Note: the PDK is modified. The flow below ran on IHP SG13G2 with a modified .lib file, in which the cells' delays, pin capacitances and power were randomly rescaled. The results are therefore not those of the original IHP SG13G2. The other PDK files (.lef, .gds, wire RC) are unchanged.

$ cat src/rtl/imem_boot_pkg.sv
// rtl/imem_boot_pkg.sv - shared constants for the instruction memory boot loader
package imem_boot_pkg;

  localparam int INSTR_W    = 32;
  localparam int WORD_BYTES = 4;

  // Loader FSM states
  localparam logic [2:0] ST_IDLE   = 3'd0;
  localparam logic [2:0] ST_LOAD   = 3'd1;
  localparam logic [2:0] ST_SETTLE = 3'd2;
  localparam logic [2:0] ST_RUN    = 3'd3;
  localparam logic [2:0] ST_ERR    = 3'd4;

endpackage

$ cat src/rtl/imem_boot_loader_timer.sv
// rtl/imem_boot_loader_timer.sv - loadable down-counter timing the CPU reset release
module boot_release_timer #(
  parameter int CNT_W = 4
) (
  input  logic             clk,
  input  logic             rst,
  input  logic             load,
  input  logic [CNT_W-1:0] load_value,
  input  logic             en,
  output logic             expired
);

  logic [CNT_W-1:0] count_q;
  logic [CNT_W-1:0] count_d;

  // Next count: reload wins, otherwise count down to zero and hold there
  always_comb begin
    count_d = count_q;
    if (load) begin
      count_d = load_value;
    end else if (en && (count_q != '0)) begin
      count_d = count_q - 1'b1;
    end
  end

  // Count register
  always_ff @(posedge clk or posedge rst) begin
    if (rst) begin
      count_q <= '0;
    end else begin
      count_q <= count_d;
    end
  end

  assign expired = (count_q == '0);

endmodule

$ cat src/rtl/imem_boot_loader.sv
// rtl/imem_boot_loader.sv - streams a program into CPU instruction memory, then releases CPU reset
module imem_boot_loader
  import imem_boot_pkg::*;
#(
  parameter int ADDR_W        = 32,
  parameter int DEPTH_WORDS   = 256,
  parameter int RELEASE_DELAY = 2
) (
  input  logic                             clk,
  input  logic                             rst,
  input  logic                             start,
  input  logic                             in_valid,
  input  logic [31:0]                      in_data,
  input  logic                             in_last,
  output logic                             in_ready,
  output logic                             initialize,
  output logic [31:0]                      instruction_initialize_data,
  output logic [ADDR_W-1:0]                instruction_initialize_address,
  output logic                             cpu_rst,
  output logic                             busy,
  output logic                             done,
  output logic                             error,
  output logic [$clog2(DEPTH_WORDS+1)-1:0] word_count
);

  localparam int WC_W = $clog2(DEPTH_WORDS + 1);

  logic [2:0]         state_q, state_d;
  logic [WC_W-1:0]    wc_q, wc_d;
  logic [INSTR_W-1:0] data_q, data_d;
  logic [ADDR_W-1:0]  addr_q, addr_d;
  logic               in_ready_q, in_ready_d;
  logic               init_q, init_d;
  logic               cpu_rst_q, cpu_rst_d;
  logic               busy_q, busy_d;
  logic               done_q, done_d;
  logic               error_q, error_d;

  logic hs;
  logic full;
  logic timer_load;
  logic timer_expired;

  assign hs   = in_valid && in_ready_q && (state_q == ST_LOAD);
  assign full = (wc_q == WC_W'(DEPTH_WORDS));

  boot_release_timer #(
    .CNT_W (4)
  ) u_release_timer (
    .clk        (clk),
    .rst        (rst),
    .load       (timer_load),
    .load_value (4'(RELEASE_DELAY)),
    .en         (state_q == ST_SETTLE),
    .expired    (timer_expired)
  );

  // FSM transitions, word capture, and registered output decode from the next state
  always_comb begin
    state_d    = state_q;
    wc_d       = wc_q;
    data_d     = data_q;
    addr_d     = addr_q;
    timer_load = 1'b0;
    case (state_q)
      ST_IDLE, ST_RUN, ST_ERR: begin
        if (start) begin
          state_d = ST_LOAD;
          wc_d    = '0;
        end
      end
      ST_LOAD: begin
        if (hs) begin
          if (full) begin
            // Overflowing word is dropped; address and data keep the last good word
            state_d = ST_ERR;
          end else begin
            data_d = in_data;
            addr_d = ADDR_W'(wc_q) * ADDR_W'(WORD_BYTES);
            wc_d   = wc_q + 1'b1;
            if (in_last) begin
              state_d    = ST_SETTLE;
              timer_load = 1'b1;
            end
          end
        end
      end
      ST_SETTLE: begin
        if (timer_expired) begin
          state_d = ST_RUN;
        end
      end
      default: state_d = ST_IDLE;
    endcase

    // initialize stays up one extra cycle on entering SETTLE so the final word lands
    in_ready_d = (state_d == ST_LOAD);
    init_d     = (state_d == ST_LOAD) || ((state_q == ST_LOAD) && (state_d == ST_SETTLE));
    cpu_rst_d  = (state_d != ST_RUN);
    busy_d     = (state_d == ST_LOAD) || (state_d == ST_SETTLE);
    done_d     = (state_d == ST_RUN);
    error_d    = (state_d == ST_ERR);
  end

  // State and output registers; reset holds the CPU in reset
  always_ff @(posedge clk or posedge rst) begin
    if (rst) begin
      state_q    <= ST_IDLE;
      wc_q       <= '0;
      data_q     <= '0;
      addr_q     <= '0;
      in_ready_q <= 1'b0;
      init_q     <= 1'b0;
      cpu_rst_q  <= 1'b1;
      busy_q     <= 1'b0;
      done_q     <= 1'b0;
      error_q    <= 1'b0;
    end else begin
      state_q    <= state_d;
      wc_q       <= wc_d;
      data_q     <= data_d;
      addr_q     <= addr_d;
      in_ready_q <= in_ready_d;
      init_q     <= init_d;
      cpu_rst_q  <= cpu_rst_d;
      busy_q     <= busy_d;
      done_q     <= done_d;
      error_q    <= error_d;
    end
  end

  assign in_ready                       = in_ready_q;
  assign initialize                     = init_q;
  assign instruction_initialize_data    = data_q;
  assign instruction_initialize_address = addr_q;
  assign cpu_rst                        = cpu_rst_q;
  assign busy                           = busy_q;
  assign done                           = done_q;
  assign error                          = error_q;
  assign word_count                     = wc_q;

endmodule

$ cat config.mk
export PLATFORM = ihp-sg13g2
export DESIGN_NAME = imem_boot_loader
export DESIGN_NICKNAME = d
export VERILOG_FILES = /design/src/rtl/imem_boot_pkg.sv /design/src/rtl/imem_boot_loader_timer.sv /design/src/rtl/imem_boot_loader.sv
export SDC_FILE = /design/constraint.sdc
export NUM_CORES = 1
export LEC_CHECK = 0
export BUFFER_PORTS_ARGS = -buffer_cell sg13g2_buf_2
export CORE_MARGIN = 20
export CORE_UTILIZATION = 27
export DETAILED_ROUTE_END_ITERATION = 8
export GPL_ROUTABILITY_DRIVEN = 0
export LIB_FILES = /design/modified/sg13g2_stdcell_typ_1p20V_25C.lib
export SLEW_MARGIN = 20
export SYNTH_ARGS = -nofsm -noshare
export SYNTH_HDL_FRONTEND = slang
export SYNTH_SLANG_ARGS = --single-unit
export TNS_END_PERCENT = 100
$ cat constraint.sdc
create_clock -name clk -period 4.1 [get_ports clk]
set_input_delay 0.205 -clock clk [delete_from_list [all_inputs] [get_ports clk]]
set_output_delay 0.205 -clock clk [all_outputs]
set_load 0.02 [all_outputs]
$ cat ihp-sg13g2_excerpts/config.mk
# Some lines of ihp-sg13g2/config.mk
# A value set with ?= is a default, which the design's own settings replace.
export DONT_USE_CELLS += \
sg13g2_lgcp_1 \
sg13g2_sighold \
sg13g2_slgcp_1 \
sg13g2_dfrbp_2
export MIN_ROUTING_LAYER    ?= Metal2
export MAX_ROUTING_LAYER    ?= Metal5
$ cat ihp-sg13g2_excerpts/tech.lef
# Some lines of ihp-sg13g2/lef/sg13g2_tech.lef
LAYER Metal2
  TYPE ROUTING ;
  DIRECTION VERTICAL ;
  PITCH 0.48 ;
  WIDTH 0.20 ;
END Metal2
LAYER Metal3
  TYPE ROUTING ;
  DIRECTION HORIZONTAL ;
  PITCH 0.42 ;
  WIDTH 0.20 ;
END Metal3
LAYER Metal4
  TYPE ROUTING ;
  DIRECTION VERTICAL ;
  PITCH 0.48 ;
  WIDTH 0.20 ;
END Metal4
LAYER Metal5
  TYPE ROUTING ;
  DIRECTION HORIZONTAL ;
  PITCH 0.42 ;
  WIDTH 0.20 ;
END Metal5
# Some lines of ihp-sg13g2/lef/sg13g2_stdcell.lef
SITE CoreSite
  CLASS CORE ;
  SIZE 0.48 BY 3.78 ;
END CoreSite
$ cat ihp-sg13g2_excerpts/setRC.tcl
# Some lines of ihp-sg13g2/setRC.tcl
# Resistance in kohm and capacitance in pF, per um of wire. Final timing uses extracted values instead.
set_layer_rc -layer Metal2 -resistance 2.53519E-03 -capacitance 1.69121E-04
set_layer_rc -layer Metal3 -resistance 1.54329E-03 -capacitance 1.82832E-04
set_layer_rc -layer Metal4 -resistance 6.31424E-04 -capacitance 1.66454E-04
set_layer_rc -layer Metal5 -resistance 6.84051E-04 -capacitance 8.57431E-05
set_wire_rc -signal -resistance 2.07259E-03 -capacitance 1.73072E-04
set_wire_rc -clock -resistance 2.48603E-03 -capacitance 1.44812E-04
$ cat ihp-sg13g2_excerpts/modified/cells.lib
/* modified .lib: these are not the original PDK's values */
/* Excerpt of the modified library that the flow read. Cells: for some kinds of gate, the type with
   the most total area after synthesis (run 1). Some cells of the worst setup path after synthesis
   (run 1) are included. Delay tables are given for some arcs of that path, cut to the rows and
   columns near its slews and loads. Of an arc's conditions, only those that set its delay on the
   path are kept. Further tables are examples, with their first few index points only. Everything
   else is left out. */
/* /design/modified/sg13g2_stdcell_typ_1p20V_25C.lib (modified) */
library (sg13g2_stdcell_typ_1p20V_25C) {
  delay_model : table_lookup;
  capacitive_load_unit (1,pf);
  leakage_power_unit : "1pW";
  time_unit : "1ns";
  voltage_unit : "1V";
  input_threshold_pct_fall : 50;
  input_threshold_pct_rise : 50;
  nom_voltage : 1.2;
  output_threshold_pct_fall : 50;
  output_threshold_pct_rise : 50;
  slew_lower_threshold_pct_fall : 20;
  slew_lower_threshold_pct_rise : 20;
  slew_upper_threshold_pct_fall : 80;
  slew_upper_threshold_pct_rise : 80;
  power_lut_template (POWER_7x7ds1) {
    variable_1 : input_transition_time;
    variable_2 : total_output_net_capacitance;
  }
  lu_table_template (TIMING_DELAY_7x7ds1) {
    variable_1 : input_net_transition;
    variable_2 : total_output_net_capacitance;
  }
  power_lut_template (passive_POWER_7x1ds1) {
    variable_1 : input_transition_time;
  }
  cell (sg13g2_a21oi_1) {
    area : 9.072;
    cell_leakage_power : 106.464;
    pin (Y) {
      direction : "output";
      function : "!((A1*A2)+B1)";
      timing () {
        related_pin : "A1";
        timing_sense : negative_unate;
        timing_type : combinational;
        cell_rise (TIMING_DELAY_7x7ds1) {
          index_1 ("0.0186, 0.0966, 0.174");
          index_2 ("0.001, 0.0234");
          values ( \
            "0.0422192, 0.160833", \
            "0.065383, 0.190046", \
            "0.0780629, 0.214607" \
          );
        }
      }
    }
    pin (A1) {
      direction : "input";
      capacitance : 0.00403865;
    }
    pin (A2) {
      direction : "input";
      capacitance : 0.00408632;
    }
    pin (B1) {
      direction : "input";
      capacitance : 0.00385691;
    }
  }
  cell (sg13g2_and2_1) {
    area : 9.072;
    cell_leakage_power : 132.106;
    pin (X) {
      direction : "output";
      function : "(A*B)";
      timing () {
        related_pin : "A";
        timing_sense : positive_unate;
        timing_type : combinational;
        cell_rise (TIMING_DELAY_7x7ds1) {
          index_1 ("0.0186, 0.0966");
          index_2 ("0.001, 0.0234");
          values ( \
            "0.0716013, 0.145889", \
            "0.106366, 0.181705" \
          );
        }
      }
    }
    pin (A) {
      direction : "input";
      capacitance : 0.00348331;
    }
    pin (B) {
      direction : "input";
      capacitance : 0.00347448;
    }
  }
  cell (sg13g2_buf_1) {
    area : 7.2576;
    cell_leakage_power : 93.7694;
    pin (X) {
      direction : "output";
      function : "A";
      internal_power () {
        related_pin : "A";
        rise_power (POWER_7x7ds1) {
          index_1 ("0.0186, 0.0966, 0.174");
          index_2 ("0.001, 0.0234, 0.039");
          values ( \
            "0.00880021, 0.00943161, 0.00941539", \
            "0.0083823, 0.00889983, 0.0090181", \
            "0.0084408, 0.00882046, 0.00883373" \
          );
        }
      }
    }
    pin (A) {
      direction : "input";
      capacitance : 0.00305558;
    }
  }
  cell (sg13g2_buf_8) {
    area : 23.5872;
    pin (X) {
      direction : "output";
      function : "A";
      timing () {
        related_pin : "A";
        timing_sense : positive_unate;
        timing_type : combinational;
        cell_rise (TIMING_DELAY_7x7ds1) {
          index_1 ("0.0186, 0.0966");
          index_2 ("0.001, 0.1872, 0.312");
          values ( \
            "0.0530769, 0.122275, 0.163949", \
            "0.0889946, 0.15931, 0.200842" \
          );
        }
      }
    }
    pin (A) {
      direction : "input";
      capacitance : 0.0115638;
    }
  }
  cell (sg13g2_dfrbpq_1) {
    area : 48.9888;
    cell_leakage_power : 811.72;
    pin (Q) {
      direction : "output";
      function : "IQ";
      timing () {
        related_pin : "CLK";
        timing_sense : non_unate;
        timing_type : rising_edge;
        cell_fall (TIMING_DELAY_7x7ds1) {
          index_1 ("0.0186, 0.0966, 0.174");
          index_2 ("0.0234, 0.039, 0.0648, 0.108");
          values ( \
            "0.196571, 0.229107, 0.282807, 0.372666", \
            "0.232042, 0.264707, 0.318379, 0.408095", \
            "0.255781, 0.28841, 0.342065, 0.431779" \
          );
        }
      }
    }
    pin (CLK) {
      direction : "input";
      capacitance : 0.00418222;
      internal_power () {
        rise_power (passive_POWER_7x1ds1) {
          index_1 ("0.0186, 0.0966");
          values ( \
            "0.013919, 0.0134322" \
          );
        }
      }
    }
    pin (D) {
      direction : "input";
      capacitance : 0.00214363;
    }
    pin (RESET_B) {
      direction : "input";
      capacitance : 0.00768086;
    }
    ff (IQ,IQN) {
      clear : "RESET_B'";
      clocked_on : "CLK";
      next_state : "D";
    }
  }
  cell (sg13g2_inv_1) {
    area : 5.4432;
    cell_leakage_power : 91.3546;
    pin (Y) {
      direction : "output";
      function : "!(A)";
      timing () {
        related_pin : "A";
        timing_sense : negative_unate;
        timing_type : combinational;
        cell_rise (TIMING_DELAY_7x7ds1) {
          index_1 ("0.0186, 0.0966, 0.174");
          index_2 ("0.001, 0.0234");
          values ( \
            "0.0133671, 0.055183", \
            "0.0258917, 0.0827964", \
            "0.0321485, 0.10467" \
          );
        }
      }
    }
    pin (A) {
      direction : "input";
      capacitance : 0.00361299;
    }
  }
  cell (sg13g2_mux2_1) {
    area : 18.144;
    cell_leakage_power : 216.778;
    pin (X) {
      direction : "output";
      function : "(!S*A0)+(S*A1)";
      internal_power () {
        related_pin : "S";
        rise_power (POWER_7x7ds1) {
          index_1 ("0.0186, 0.0966, 0.174");
          index_2 ("0.001, 0.0234, 0.039");
          values ( \
            "0.0084414, 0.00879535, 0.00882093", \
            "0.00835645, 0.00869246, 0.00874677", \
            "0.00832743, 0.0085976, 0.00865489" \
          );
        }
      }
    }
    pin (A0) {
      direction : "input";
      capacitance : 0.00336447;
    }
    pin (A1) {
      direction : "input";
      capacitance : 0.00349038;
    }
    pin (S) {
      direction : "input";
      capacitance : 0.00611088;
    }
  }
  cell (sg13g2_mux2_2) {
    area : 19.9584;
    pin (X) {
      direction : "output";
      function : "(!S*A0)+(S*A1)";
      timing () {
        related_pin : "S";
        timing_sense : negative_unate;
        timing_type : combinational;
        when : "(A0 * !A1)";
        cell_fall (TIMING_DELAY_7x7ds1) {
          index_1 ("0.0186, 0.0966");
          index_2 ("0.001, 0.0468, 0.078");
          values ( \
            "0.139165, 0.207542, 0.240633", \
            "0.168186, 0.236782, 0.269703" \
          );
        }
      }
    }
    pin (A0) {
      direction : "input";
      capacitance : 0.00335422;
    }
    pin (A1) {
      direction : "input";
      capacitance : 0.00347908;
    }
    pin (S) {
      direction : "input";
      capacitance : 0.00610104;
    }
  }
  cell (sg13g2_nand2_1) {
    area : 7.2576;
    cell_leakage_power : 131.618;
    pin (Y) {
      direction : "output";
      function : "!(A*B)";
      timing () {
        related_pin : "B";
        timing_sense : negative_unate;
        timing_type : combinational;
        cell_rise (TIMING_DELAY_7x7ds1) {
          index_1 ("0.174, 0.3294");
          index_2 ("0.001, 0.0234");
          values ( \
            "0.0560472, 0.142885", \
            "0.0714441, 0.188998" \
          );
        }
      }
    }
    pin (A) {
      direction : "input";
      capacitance : 0.00320338;
    }
    pin (B) {
      direction : "input";
      capacitance : 0.00330571;
    }
  }
  cell (sg13g2_nor2_1) {
    area : 7.2576;
    cell_leakage_power : 83.7527;
    pin (Y) {
      direction : "output";
      function : "!(A+B)";
    }
    pin (A) {
      direction : "input";
      capacitance : 0.00364882;
    }
    pin (B) {
      direction : "input";
      capacitance : 0.00350287;
    }
  }
  cell (sg13g2_nor4_2) {
    area : 21.7728;
    pin (Y) {
      direction : "output";
      function : "!(A+B+C+D)";
      timing () {
        related_pin : "B";
        timing_sense : negative_unate;
        timing_type : combinational;
        cell_rise (TIMING_DELAY_7x7ds1) {
          index_1 ("0.0966, 0.174");
          index_2 ("0.001, 0.0468");
          values ( \
            "0.101464, 0.314089", \
            "0.114179, 0.330439" \
          );
        }
      }
    }
    pin (A) {
      direction : "input";
      capacitance : 0.00691066;
    }
    pin (B) {
      direction : "input";
      capacitance : 0.00686059;
    }
    pin (C) {
      direction : "input";
      capacitance : 0.00680647;
    }
    pin (D) {
      direction : "input";
      capacitance : 0.00664076;
    }
  }
  cell (sg13g2_o21ai_1) {
    area : 9.072;
    cell_leakage_power : 207.69;
    pin (Y) {
      direction : "output";
      function : "!((A1+A2)*B1)";
      timing () {
        related_pin : "A1";
        timing_sense : negative_unate;
        timing_type : combinational;
        cell_rise (TIMING_DELAY_7x7ds1) {
          index_1 ("0.0186, 0.0966");
          index_2 ("0.001, 0.0234");
          values ( \
            "0.0427786, 0.143121", \
            "0.0610229, 0.16386" \
          );
        }
      }
    }
    pin (A1) {
      direction : "input";
      capacitance : 0.003911;
    }
    pin (A2) {
      direction : "input";
      capacitance : 0.0038751;
    }
    pin (B1) {
      direction : "input";
      capacitance : 0.00372317;
    }
  }
  cell (sg13g2_or4_1) {
    area : 14.5152;
    cell_leakage_power : 143.966;
    pin (X) {
      direction : "output";
      function : "(A+B+C+D)";
      timing () {
        related_pin : "A";
        timing_sense : positive_unate;
        timing_type : combinational;
        cell_rise (TIMING_DELAY_7x7ds1) {
          index_1 ("0.0186, 0.0966, 0.174");
          index_2 ("0.001, 0.0234, 0.039");
          values ( \
            "0.045934, 0.0932899, 0.123336", \
            "0.0752284, 0.12248, 0.152536", \
            "0.0954713, 0.143563, 0.173509" \
          );
        }
      }
    }
    pin (A) {
      direction : "input";
      capacitance : 0.00258785;
    }
    pin (B) {
      direction : "input";
      capacitance : 0.00249715;
    }
    pin (C) {
      direction : "input";
      capacitance : 0.00246439;
    }
    pin (D) {
      direction : "input";
      capacitance : 0.00238229;
    }
  }
  cell (sg13g2_tielo) {
    area : 7.2576;
    cell_leakage_power : 64.7898;
    pin (L_LO) {
      direction : "output";
      function : "0";
    }
  }
  cell (sg13g2_xor2_1) {
    area : 14.5152;
    cell_leakage_power : 277.226;
    pin (X) {
      direction : "output";
      function : "(A^B)";
      timing () {
        related_pin : "A";
        timing_sense : non_unate;
        timing_type : combinational;
        cell_rise (TIMING_DELAY_7x7ds1) {
          index_1 ("0.0186, 0.0966, 0.174");
          index_2 ("0.001, 0.0234");
          values ( \
            "0.0622498, 0.202107", \
            "0.09258, 0.237193", \
            "0.111141, 0.266728" \
          );
        }
      }
    }
    pin (A) {
      direction : "input";
      capacitance : 0.0075263;
    }
    pin (B) {
      direction : "input";
      capacitance : 0.00672765;
    }
  }
}
(results with the modified .lib)
# Yosys cells after proc, flatten, opt, wreduce, memory -nomap -nowiden
# Index checks and enable logic that the tools add are counted.
dict set report totals {
  out_inout_bits 79
  rom_bits 0
  regBits 63
  n_memories 0
  ramBits 0
  latch_bits 0
  elab_cells 57
}
dict set report op_classes {
  n_addsub 2
  eq_ne 13
  n_mux 16
  n_lt_le_gt_ge 0
  shifts 0
  bitwise_logic 1
  div 0
  n_mul 0
  reduce_logical 14
}
# operator n
set op_table {}
lappend op_table {{9-bit two-way mux} 3}
lappend op_table {{9-bit one-hot mux with 2 select lines} 1}
lappend op_table {{3-bit two-way mux} 5}
lappend op_table {{3-bit by 2-bit == test with 1-bit output (second input constant)} 4}
lappend op_table {{9-bit by 1-bit adder with 9-bit output (second input constant)} 1}
lappend op_table {{9-bit == test (second input constant)} 1}
lappend op_table {{3-bit one-hot mux with 3 select lines} 1}
lappend op_table {{4-bit two-way mux} 2}
lappend op_table {{3-bit by 1-bit == test with 1-bit output (second input constant)} 2}
lappend op_table {{3-bit == test (second input constant)} 2}
lappend op_table {{2-bit != test (second input constant)} 3}
lappend op_table {{1-bit logical AND} 4}
lappend op_table {{4-bit zero test} 1}
lappend op_table {{1-bit two-way mux} 4}
lappend op_table {{4-bit AND reduction} 1}
lappend op_table {{2-bit nonzero test} 2}
lappend op_table {{4-bit nonzero test} 1}
lappend op_table {{4-bit by 1-bit subtractor with 4-bit output (second input constant)} 1}
lappend op_table {{3-bit zero test} 1}
lappend op_table {{3-bit by 2-bit != test with 1-bit output (second input constant)} 1}
lappend op_table {{3-bit AND reduction} 1}
lappend op_table {{3-bit OR reduction} 1}
lappend op_table {{1-bit logical OR} 2}
lappend op_table {{1-bit inverter} 1}

# Logic depth before layout (Yosys ltp)
# Gate-level depths: netlist (run 1).
dict set report depth {
  depth_word 7
  depth_mapped 7
}

# By module
# A second synthesis (run 1) with hierarchy kept.
dict set report unflattened {
  cells_unflattened 232
  area_unflattened_um2 4962.3
}
# mod instances cells_per_inst seq_area_each_um2 area_each_um2
set modules_own_cells {}
lappend modules_own_cells {imem_boot_loader 1 205 2841.4 4543.2}
lappend modules_own_cells {boot_release_timer 1 27 196.0 419.1}

# Worst setup path before layout (run 1)
# No wires, ideal clock.
dict set report synth_timing {
  kind {reg-to-reg}
  start {register wc_q[5] (netlist: word_count[5])}
  end {register addr_q[6] (netlist: instruction_initialize_address[6])}
  period_less_slack_ns 1.196
  n_path_buf 2
  path_stages_with_launch 7
  arrival_time_ns 1.081
  slack_ns 2.904
  required_ns 3.985
  cell_sequence {dfrbpq_1 > nor4_2 > nand4_1 > nand2_1 > buf_4 > buf_8 > mux2_2}
}
dict set report synth_via {
  elab_chain_cells 3
}
# element line
set synth_lines {}
lappend synth_lines {{start: declaration} imem_boot_loader.sv:29} ;# logic [WC_W-1:0] wc_q, wc_d;
lappend synth_lines {{start signal: assignment} imem_boot_loader.sv:120} ;# wc_q <= wc_d;
lappend synth_lines {{9-bit == test} imem_boot_loader.sv:45} ;# assign full = (wc_q == WC_W'(DEPTH_WORDS));
lappend synth_lines {{1-bit inverter (no line)} n/a}
lappend synth_lines {{3-bit AND reduction (no line)} n/a}
lappend synth_lines {{end signal: assignment} imem_boot_loader.sv:122} ;# addr_q <= addr_d;
lappend synth_lines {{end: declaration} imem_boot_loader.sv:31} ;# logic [ADDR_W-1:0] addr_q, addr_d;
# No other way between the ends.
# A chain may end at the register's enable or synchronous reset.

# Final worst setup path (run 1)
dict set report layout_timing {
  start {register wc_q[5] (netlist: word_count[5])}
  end {register data_q[21] (netlist: instruction_initialize_data[21])}
}
dict set report layout_via {
  elab_chain_cells 3
}
# element line
set layout_lines {}
lappend layout_lines {{9-bit == test} imem_boot_loader.sv:45}
lappend layout_lines {{1-bit inverter (no line)} n/a}
lappend layout_lines {{3-bit AND reduction (no line)} n/a}
lappend layout_lines {{end signal: assignment} imem_boot_loader.sv:121} ;# data_q <= data_d;
lappend layout_lines {{end: declaration} imem_boot_loader.sv:30} ;# logic [INSTR_W-1:0] data_q, data_d;
# No other way between the ends.

# Use of the excerpt's cells after synthesis (run 1)
# lib_cell n area_um2
set synth_cell_usage {}
lappend synth_cell_usage {dfrbpq_1 62 3037.3}
lappend synth_cell_usage {mux2_1 39 707.6}
lappend synth_cell_usage {buf_1 23 166.9}
lappend synth_cell_usage {nor2_1 14 101.6}
lappend synth_cell_usage {buf_8 4 94.3}
lappend synth_cell_usage {o21ai_1 7 63.5}
lappend synth_cell_usage {inv_1 11 59.9}
lappend synth_cell_usage {xor2_1 4 58.1}
lappend synth_cell_usage {nand2_1 7 50.8}
lappend synth_cell_usage {and2_1 5 45.4}
lappend synth_cell_usage {nor4_2 2 43.5}
lappend synth_cell_usage {or4_1 2 29.0}
lappend synth_cell_usage {a21oi_1 3 27.2}
lappend synth_cell_usage {mux2_2 1 20.0}
lappend synth_cell_usage {tielo 1 7.3}
lappend synth_cell_usage {{other types (17)} 37 406.4}
lappend synth_cell_usage {{all cells} 222 4918.8}

# Worst setup path after synthesis (run 1), arc by arc
# No wires, ideal clock.
dict set report synth_path_start {
  kind {reg-to-reg}
  launch_clock_arrival_ns 0.0000
}
# lib_cell arc edges input_transition_ns fanout load_pF cell_delay_ns out_arrival_ns
set synth_arcs {}
lappend synth_arcs {dfrbpq_1 {CLK -> Q} {rise -> fall} 0.0000 6 0.0443 0.2316 0.2316}
lappend synth_arcs {nor4_2 {B -> Y} {fall -> rise} 0.1323 1 0.0035 0.1190 0.3505}
lappend synth_arcs {nand4_1 {C -> Y} {rise -> fall} 0.0793 6 0.0253 0.2508 0.6014}
lappend synth_arcs {nand2_1 {B -> Y} {fall -> rise} 0.2616 1 0.0052 0.0843 0.6857}
lappend synth_arcs {buf_4 {A -> X} {rise -> rise} 0.0653 7 0.0660 0.1420 0.8276}
lappend synth_arcs {buf_8 {A -> X} {rise -> rise} 0.0776 10 0.0617 0.1031 0.9307}
lappend synth_arcs {mux2_2 {S -> X} {rise -> fall} 0.0436 1 0.0022 0.1502 1.0808}
dict set report synth_capture {
  arrival_time_ns 1.0808
  required_ns 3.9850
  slack_ns 2.9042
}

(results with the modified .lib)
==> flow_summary.json, run 1 <==
{
  "clkSinkCount": 62,
  "cp-start-kind": "flip-flop",
  "postRouteAntennaNets": 0,
  "crit_type": "flip-flop to flip-flop",
  "drive_gt1_share_pct": 33.24,
  "insertion_delay_ns": 0.35,
  "finalCritPeriodShare_pct": 39.13,
  "cts_inserted_buffers": 17,
  "synth_area_per_cell_um2": 22.16,
  "reg2reg_from": "word_count[5]",
  "violations": "fanout limit",
  "layout.nets": 389,
  "start_util_pct": 28.48,
  "fmax_ghz": 0.6232,
  "synthCells": 222,
  "clk_path_buf_depth": 2,
  "dr_total_vias": 1927,
  "wl_per_cell_um": 29.55,
  "ys_seq_area_share_pct": 61.75,
  "fill_cells": 1076,
  "drc": 0,
  "cts_tree": "done",
  "fin_total_pwr_mw": 2.985,
  "core_area_um2": 17270,
  "outcome": "finished, violations left",
  "die_area_um2": 30620,
  "arrival_ns": 1.85,
  "hold_viol": 0,
  "syn2layout_area_growth_pct": 28.33,
  "num_antenna_cells": 0,
  "final_cell_mix": "buf_2 (92), dfrbpq_1 (62), mux2_1 (39), tielo (23), buf_1 (17)",
  "final_common_cell": "buf_2",
  "relSlewSlack_pct": 86.97,
  "first_pass_iters": 4,
  "slew_violations": 0,
  "hpwl_mm": 8.225,
  "drv_fanout": 1,
  "hold_class": "primary input to flip-flop",
  "grt_max_degree": 17,
  "setup_violations": 0,
  "viasPerCell": 5.474,
  "clk_pin_slew_ns": 0.03,
  "powerDensity_nw_per_um2": 472.8,
  "fin_skew_ns": 0.002588,
  "postPlaceCellArea_um2": 5761,
  "ir_drop_mv": 5.146,
  "grt_pass1_wl_mm": 15.42,
  "first_global_vias": 2127,
  "drv_cap": 0,
  "dr_wl_metal3_mm": 5.231,
  "grt_overflow": 0,
  "fin_area_um2": 6312,
  "fp-row-count": 34,
  "cts_root_buf": "buf_4",
  "cts_setup_buffers": 0,
  "ctsHoldBuffers": 0,
  "end_kind": "flip-flop",
  "yosys_register_bits": 62,
  "die_w_um": 175.0,
  "port_buffers": 92,
  "routed_wl_mm": 10.40,
  "wl_metal2_mm": 5.042,
  "mappedNetlistArea_um2": 4919,
  "io_pins": 116,
  "cp.required_ns": 4.34,
  "antenna_found_initial": 0,
  "rsz0062_at_grt": "false",
  "synth_cell_types": 32,
  "grtUsageTotal_pct": 4.683,
  "setup_tns_ns": 0,
  "startpoint": "word_count[5]",
  "die_h_um": 175.0,
  "synth_flop_cell": "dfrbpq_1",
  "drtIter0Drc": 61,
  "leakage_nw": 816.8,
  "crit_fanout": 8,
  "fin_crit_ns": 1.605,
  "cts_resized": 0,
  "hold_start": "in_data[0]",
  "htreeDepth": 4,
  "worstMarginPinSlew_ns": 0.3268,
  "dr_wl_metal4_um": 128,
  "yosysWarnings": 1,
  "tapCellCount": 0
}
[per-layer routing]
| metal | vias up | share of wire, % | GRT usage [%] |
|---|---|---|---|
| Metal3 | 25 | 50 | 8.504 |
| Metal5 | - | 0 | 0 |
| Metal4 | 0 | 1.2 | 0 |
| Metal2 | 879 | 48 | 10.40 |
| Metal1 | 1023 | - | - |
[worst max-delay path, stage by stage (launching register included)]
cell and delay, ns:
dfrbpq_1 0.22, nor4_2 0.13, nand4_1 0.31, nand2_1 0.16, buf_1 0.22, buf_1 0.26, mux2_1 0.19
[final cells by class]
type | instances | area, um^2 | area share [%]
Clock buffer | 19 | 420.9 | 6.669
Inverter | 12 | 67.13 | 1.064
Multi-Input combinational cell | 119 | 1531 | 24.26
Sequential cell | 62 | 3037 | 48.12
Tie cell | 23 | 166.9 | 2.644
Timing Repair Buffer | 117 | 1089 | 17.25
[registers in the layout, summed over array words and instances, names as in the netlist]
| signal | count |
|---|---|
| busy | 1 |
| cpu_rst | 1 |
| done | 1 |
| error | 1 |
| in_ready | 1 |
| initialize | 1 |
| instruction_initialize_address | 9 |
| instruction_initialize_data | 32 |
| state_q | 2 |
| u_release_timer.count_q | 4 |
| word_count | 9 |
[metrics by stage]
step / utilization (%) / worst slack (ns) / hold WS (ns) / std cells
global placement: 33.35 / 2.551 / 0.2353 / 325
floorplan: - / 2.648 / 0.2277 / 244
CTS: 35.79 / 2.475 / 0.001591 / 344
global route: 36.54 / 2.353 / 0.0002669 / 352
detailed placement: 33.35 / 2.486 / 0.2387 / 325
finish: 36.54 / 2.495 / 0.02810 / 352
[logic make-up after synthesis]
kind of cell              count (synthesis)  share of synthesized area (%)
DFF                                      62                          61.75
buffers and inverters                    40                          6.972
muxes                                    40                          14.79
xor gates and xnor gates                  7                          2.066
and+or+nand+nor                          57                          11.10
other                                     1                         0.1475
AOI/OAI and AO/OA                        15                          3.172
[cells in the mapped netlist (all sizes together), types with 3 or more instances]
cell type   n  area share [%]
dfrbpq     62              62
mux2       40              15
buf        28             5.6
nor2       14             2.1
inv        12             1.4
nand2       7             1.0
o21ai       7             1.3
and2        6             1.1
nand3       5            0.92
nor3        5            0.92
a21oi       4            0.85
nand3b      4             1.0
nor4        4             1.3
xor2        4             1.2
nor2b       3            0.55
xnor2       3            0.89
[final timing paths]
path | endpoint | slack, ns | depth (start not counted)
min | instruction_initialize_data[0] | 0.03 | 2
max reg2reg | instruction_initialize_data[21] | 2.50 | 6
min in group asynchronous | instruction_initialize_data[14] | 0.12 | 2
max | instruction_initialize_data[21] | 2.50 | 6
min reg2reg | u_release_timer.count_q[3] | 0.24 | 2
max in group asynchronous | instruction_initialize_address[2] | 3.10 | 5
[power breakdown]
| part | switching (mW) | internal, mW |
|---|---|---|
| Combinational | 0.360 | 0.382 |
| Sequential | 0.101 | 1.44 |
| Clock | 0.218 | 0.482 |
| Total | 0.680 | 2.30 |
No activity file was read; power rests on OpenSTA's default activity.
==> run 2: changes to the inputs <==
Clock period 4.1 ns to 1.29 ns, I/O delays scaled along.
(results with the modified .lib)
==> flow_summary.json, run 2 (synthesized netlist as in run 1, its figures left out) <==
{
  "cts_root_buf": "buf_4",
  "outcome": "finished, violations left",
  "cp-start-kind": "flip-flop",
  "pwr-share-clk_pct": 23.0,
  "first_pass_iters": 4,
  "crit_fanout": 8,
  "powerDensity_nw_per_um2": 1409,
  "insertion_delay_ns": 0.36,
  "cpMaxStageDelayCell": "nand3b_1",
  "port_buffers": 92,
  "final_common_cell": "buf_2",
  "drv_cap": 0,
  "p_sw_mw": 2.215,
  "crit_chain": "nand3b_1 > nor2_1 > nand2_1 > buf_2 > buf_2 > mux2_1",
  "fin_skew_ns": 0.002760,
  "placedCellCount": 335,
  "hold_end": "error",
  "fin_crit_ns": 1.183,
  "htreeDepth": 4,
  "io_pins": 116,
  "syn2layout_area_growth_pct": 39.40,
  "hold-path-cell-count": 4,
  "hold_viol": 0,
  "start_util_pct": 28.48,
  "cts_tree": "done",
  "dr_wl_metal4_um": 15,
  "leakage_nw": 792.4,
  "worstMarginPinSlew_ns": 0.2964,
  "end_kind": "flip-flop",
  "viasPerCell": 5.219,
  "slew_violations": 0,
  "largest_reg_flops": 32,
  "p_sw_share_pct": 22.94,
  "fill_cells": 1030,
  "die_h_um": 175.0,
  "crit_type": "flip-flop to flip-flop",
  "cts_resized": 0,
  "cp.required_ns": 1.53,
  "grt_pass1_wl_mm": 16.62,
  "hold_class": "primary input to flip-flop",
  "hold_start": "in_valid",
  "setup_tns_ns": 0,
  "num_antenna_cells": 0,
  "dp_slack_ns": 0.1380,
  "hpwl_mm": 8.245,
  "wl_per_cell_um": 28.23,
  "first_global_vias": 2248,
  "p_int_mw": 7.443,
  "setup_violations": 0,
  "finalCritPeriodShare_pct": 91.70,
  "cpMostUsedCell": "buf_2",
  "instances_no_fill": 389,
  "core_area_um2": 17270,
  "cpPeakStageDelay_ns": 0.23,
  "fmax_ghz": 0.8454,
  "die_area_um2": 30620,
  "drive_gt1_share_pct": 32.90,
  "dr_total_vias": 2030,
  "layout.nets": 426,
  "fp-row-count": 34,
  "clk_path_buf_depth": 2,
  "power_frac_comb_pct": 26.5,
  "wl_metal2_mm": 5.810,
  "grt_max_degree": 17,
  "relSlewSlack_pct": 88.18,
  "tapCellCount": 0,
  "r2r_setup_slack_ns": 0.11,
  "drv_fanout": 1,
  "routed_wl_mm": 10.98,
  "ir_drop_mv": 7.431,
  "die_w_um": 175.0,
  "clk_pin_slew_ns": 0.03,
  "antenna_found_initial": 0,
  "rsz0062_at_grt": "false",
  "r2r_end": "instruction_initialize_data[0]",
  "postRouteAntennaNets": 0,
  "setup_slack_ns": 0.1071,
  "grt_overflow": 0,
  "violations": "fanout limit",
  "clkSinkCount": 62,
  "seq_power_share_pct": 50.5,
  "drtIter0Drc": 44,
  "arrival_ns": 1.43,
  "reg2reg_from": "state_q[1]",
  "cts_inserted_buffers": 17,
  "grtUsageTotal_pct": 5.038,
  "reg2reg_depth": 6,
  "drc": 0,
  "final_cell_mix": "buf_2 (100), dfrbpq_1 (62), mux2_1 (39), dlygate4sd3_1 (35), tielo (23)",
  "dr_wl_metal3_mm": 5.156
}
## run 2: changes by cell type in the layout (fill, tap and decap cells not counted), sizes merged
cell         change
dlygate4sd3     +27
buf             +10
## run 2: metrics by stage
| step | hold WS [ns] | total power, mW | utilization, % | area [um^2] |
|---|---|---|---|---|
| final | 0.03514 | 9.659 | 39.70 | 6857 |
| after global routing | 0.01329 | 10.03 | 39.70 | 6857 |
| after CTS | 0.01930 | 9.715 | 39.70 | 6857 |
| after detailed placement | 0.2407 | 7.377 | 33.95 | 5864 |
| after global placement | 0.2381 | 7.348 | 33.95 | 5864 |
| after floorplan | 0.1755 | 6.433 | - | 5080 |
## run 2: cell type report
cell class / count / area (um^2) / area share, %
sequential: 62 / 3037 / 44.30
clock buffer: 19 / 420.9 / 6.139
tie: 23 / 166.9 / 2.435
multi-input combinational: 119 / 1531 / 22.33
timing repair buffer: 154 / 1631 / 23.79
inverter: 12 / 68.95 / 1.006
## run 2: timing repair
action | in CTS | in global routing
hold endpoints to repair | 37 | 0
hold buffers | 35 | 0
setup endpoints to repair | 0 | 0
setup buffers | 0 | 0
## run 2: how the worst max path moves through the flow
| stage | slack, ns | cells past startpoint | startpoint | end |
|---|---|---|---|---|
| after floorplan | 0.09 | 6 | word_count[5] | instruction_initialize_address[6] |
| after global placement | 0.15 | 7 | word_count[4] | u_release_timer.count_q[1] |
| after detailed placement | 0.14 | 6 | state_q[1] | instruction_initialize_data[24] |
| after CTS | 0.12 | 6 | state_q[1] | instruction_initialize_data[0] |
| after global routing | 0.03 | 7 | error | u_release_timer.count_q[1] |
| final | 0.11 | 6 | state_q[1] | instruction_initialize_data[0] |
## run 2: per-layer routing
layer	GRT usage, %	vias up	part of all wire (%)
Metal1	-	1098	-
Metal3	8.403	4	47
Metal4	0	0	0.14
Metal2	12.17	928	53
Metal5	0	-	0
## run 2: power groups by stage
stage | registers, mW | logic (mW) | clock network [mW]
floorplan | 5.22 | 1.22 | 0
global placement | 4.90 | 2.45 | 0
detailed placement | 4.92 | 2.46 | 0
CTS | 4.88 | 2.58 | 2.26
global route | 4.95 | 2.74 | 2.35
finish | 4.88 | 2.56 | 2.22
## run 2: worst max-delay path: cells and delay by family, from the launching register on
kind | cells | cell delay [ns]
simple gates | 3 | 0.47
buf+inv | 2 | 0.30
flops | 1 | 0.17
mux | 1 | 0.14
==> run 3: changes to the inputs <==
Settings changed: ABC_AREA set to 1.
Clock period 1.29 ns to 1 ns, I/O delays scaled along.
(results with the modified .lib)
==> flow_summary.json, run 3 <==
{
  "outcome": "finished, violations left",
  "violations": "fanout limit, setup timing",
  "synth_cell_types": 24,
  "instances_no_fill": 461,
  "grt_overflow": 0,
  "synth_area_per_cell_um2": 19.84,
  "cpMostUsedCell": "nor2_2",
  "fin_skew_ns": 0.01559,
  "hold_end": "instruction_initialize_data[1]",
  "ys_top_cells_by_count": "dfrbpq_1 (62), mux2_1 (30), nand2_1 (27), buf_1 (24), o21ai_1 (21)",
  "grt_pass1_wl_mm": 17.02,
  "routed_wl_mm": 11.56,
  "r2r_setup_slack_ns": -0.02,
  "cpPeakStageDelay_ns": 0.19,
  "insertion_delay_ns": 0.36,
  "drive_gt1_share_pct": 36.23,
  "setup_violations": 7,
  "fp-row-count": 35,
  "layout.nets": 485,
  "port_buffers": 92,
  "cp.required_ns": 1.25,
  "r2r_end": "instruction_initialize_data[0]",
  "ir_drop_mv": 9.709,
  "clk_path_buf_depth": 2,
  "finalCritPeriodShare_pct": 101.8,
  "path_buf_inv": 4,
  "hold-path-cell-count": 3,
  "cts_tree": "done",
  "drv_fanout": 1,
  "die_w_um": 176.6,
  "fin_total_pwr_mw": 13.38,
  "rsz0062_at_grt": "true",
  "cp-start-kind": "flip-flop",
  "hpwl_mm": 8.529,
  "grt_max_degree": 17,
  "arrival_ns": 1.27,
  "tapCellCount": 0,
  "drtIter0Drc": 89,
  "drc": 0,
  "powerDensity_nw_per_um2": 1779,
  "core_area_um2": 18040,
  "post-synth-top-area-cell": "dfrbpq_1",
  "reg2reg_from": "error",
  "relSlewSlack_pct": 88.43,
  "drv_cap": 0,
  "cts_inserted_buffers": 17,
  "wl_per_cell_um": 25.07,
  "crit_chain": "inv_4 > nand2_2 > nor2_2 > inv_2 > nor2_2 > nor2b_2 > buf_4 > buf_8 > mux2_1",
  "cts_root_buf": "buf_4",
  "io_pins": 116,
  "start_util_pct": 27.95,
  "yosys_register_bits": 62,
  "synth_flop_cell": "dfrbpq_1",
  "yosysWarnings": 1,
  "ys_seq_area_share_pct": 60.26,
  "first_pass_iters": 4,
  "final_common_cell": "buf_2",
  "largest_reg_flops": 32,
  "setup_tns_ns": -0.06083,
  "cp_top_family": "buffers and inverters",
  "worstMarginPinSlew_ns": 0.2901,
  "num_antenna_cells": 0,
  "syn2layout_area_growth_pct": 49.21,
  "slew_violations": 0,
  "hold_start": "in_data[1]",
  "crit_type": "flip-flop to flip-flop",
  "mappedNetlistArea_um2": 5040,
  "cpMaxStageDelayCell": "dfrbpq_2",
  "fin_crit_ns": 1.018,
  "dr_total_vias": 2267,
  "clkSinkCount": 62,
  "die_h_um": 176.6,
  "grtUsageTotal_pct": 4.967,
  "yosys-top-cells-area": "dfrbpq_1 (60%), mux2_1 (11%), nand2_1 (3.9%), o21ai_1 (3.8%), buf_1 (3.5%)",
  "synth_top_area_share_pct": 60.26,
  "hold_class": "primary input to flip-flop",
  "clk_pin_slew_ns": 0.04,
  "placedCellCount": 387,
  "setup_slack_ns": -0.01841,
  "htreeDepth": 4,
  "reg2reg_depth": 9,
  "antenna_found_initial": 0,
  "timing.hold.ws_ns": 0.2147,
  "fmax_ghz": 0.9819,
  "end_kind": "flip-flop",
  "hold_viol": 0,
  "die_area_um2": 31200,
  "viasPerCell": 4.918,
  "final_cell_mix": "buf_2 (100), dfrbpq_1 (57), buf_1 (48), dlygate4sd3_1 (36), mux2_1 (30)",
  "crit_fanout": 7,
  "postRouteAntennaNets": 0,
  "synthCells": 254,
  "yosysMostFrequentCell": "dfrbpq_1",
  "leakage_nw": 811.1,
  "first_global_vias": 2490
}
==> run 3: layer usage <==
layer	vias up	GRT usage (%)	routed length, um
Metal5	-	0	13
Metal4	2	0	6
Metal3	4	8.532	5500
Metal2	1019	11.68	6036
Metal1	1242	-	-
==> run 3: cell type report <==
cell class                 instances  area [um^2]
multi-input combinational        141         1624
tie                               23        166.9
sequential                        62         3046
timing repair buffer             182         2043
inverter                          21        125.2
fill                            1056        10510
clock buffer                      32        515.3
==> run 3: where the power goes <==
part,internal (mW),switching (mW),total [mW]
Combinational,2.17,1.82,3.98
Sequential,5.86,0.344,6.21
Clock,2.20,0.987,3.19
Total,10.2,3.15,13.4
==> run 3: repair_timing <==
action,in CTS,in global routing
pin swaps,0,3
cloned,0,0
hold buffers,36,0
endpoints found under the hold margin,37,0
setup endpoints to repair,7,39
setup buffers,0,6
gates resized for setup,0,12
==> run 3: kinds of logic (layout without fill, tap and decap cells) <==
logic type | Yosys count | count (layout) | share of synthesized area, %
other | 1 | 23 | 0.1440
xor gates and xnor gates | 2 | 2 | 0.5760
and+or+nand+nor | 79 | 79 | 13.28
DFF | 62 | 62 | 60.26
buffers and inverters | 50 | 235 | 8.243
AOI/OAI and AO/OA | 24 | 24 | 4.320
muxes | 36 | 36 | 13.17
==> run 3: worst max path at each step <==
stage | start | to | slack (ns) | cells past startpoint
2_1_floorplan | word_count[7] | word_count[4] | 0.002 | 10
3_3_place_gp | error | instruction_initialize_data[14] | 0.01 | 9
3_5_place_dp | error | instruction_initialize_data[0] | -0.003 | 9
4_1_cts | error | instruction_initialize_data[4] | -0.005 | 9
5_1_grt | word_count[8] | word_count[7] | -0.04 | 9
6_report | error | instruction_initialize_data[0] | -0.02 | 9
==> run 3: metrics by stage <==
| step | instance area [um^2] | util, % | setup WS (ns) |
|---|---|---|---|
| floorplan | 5211 | - | 0.001682 |
| global placement | 6285 | 34.85 | 0.009916 |
| detailed placement | 6285 | 34.85 | -0.003415 |
| CTS | 7388 | 40.97 | -0.004739 |
| global route | 7521 | 41.70 | -0.03908 |
| finish | 7521 | 41.70 | -0.01841 |
==> run 3: worst reg2reg max path, stage delays in order (launching register included) <==
cell and delay (ns):
dfrbpq_2 0.19, inv_4 0.02, nand2_2 0.04, nor2_2 0.07, inv_2 0.03, nor2_2 0.04, nor2b_2 0.14, buf_4 0.16
buf_8 0.10, mux2_1 0.14
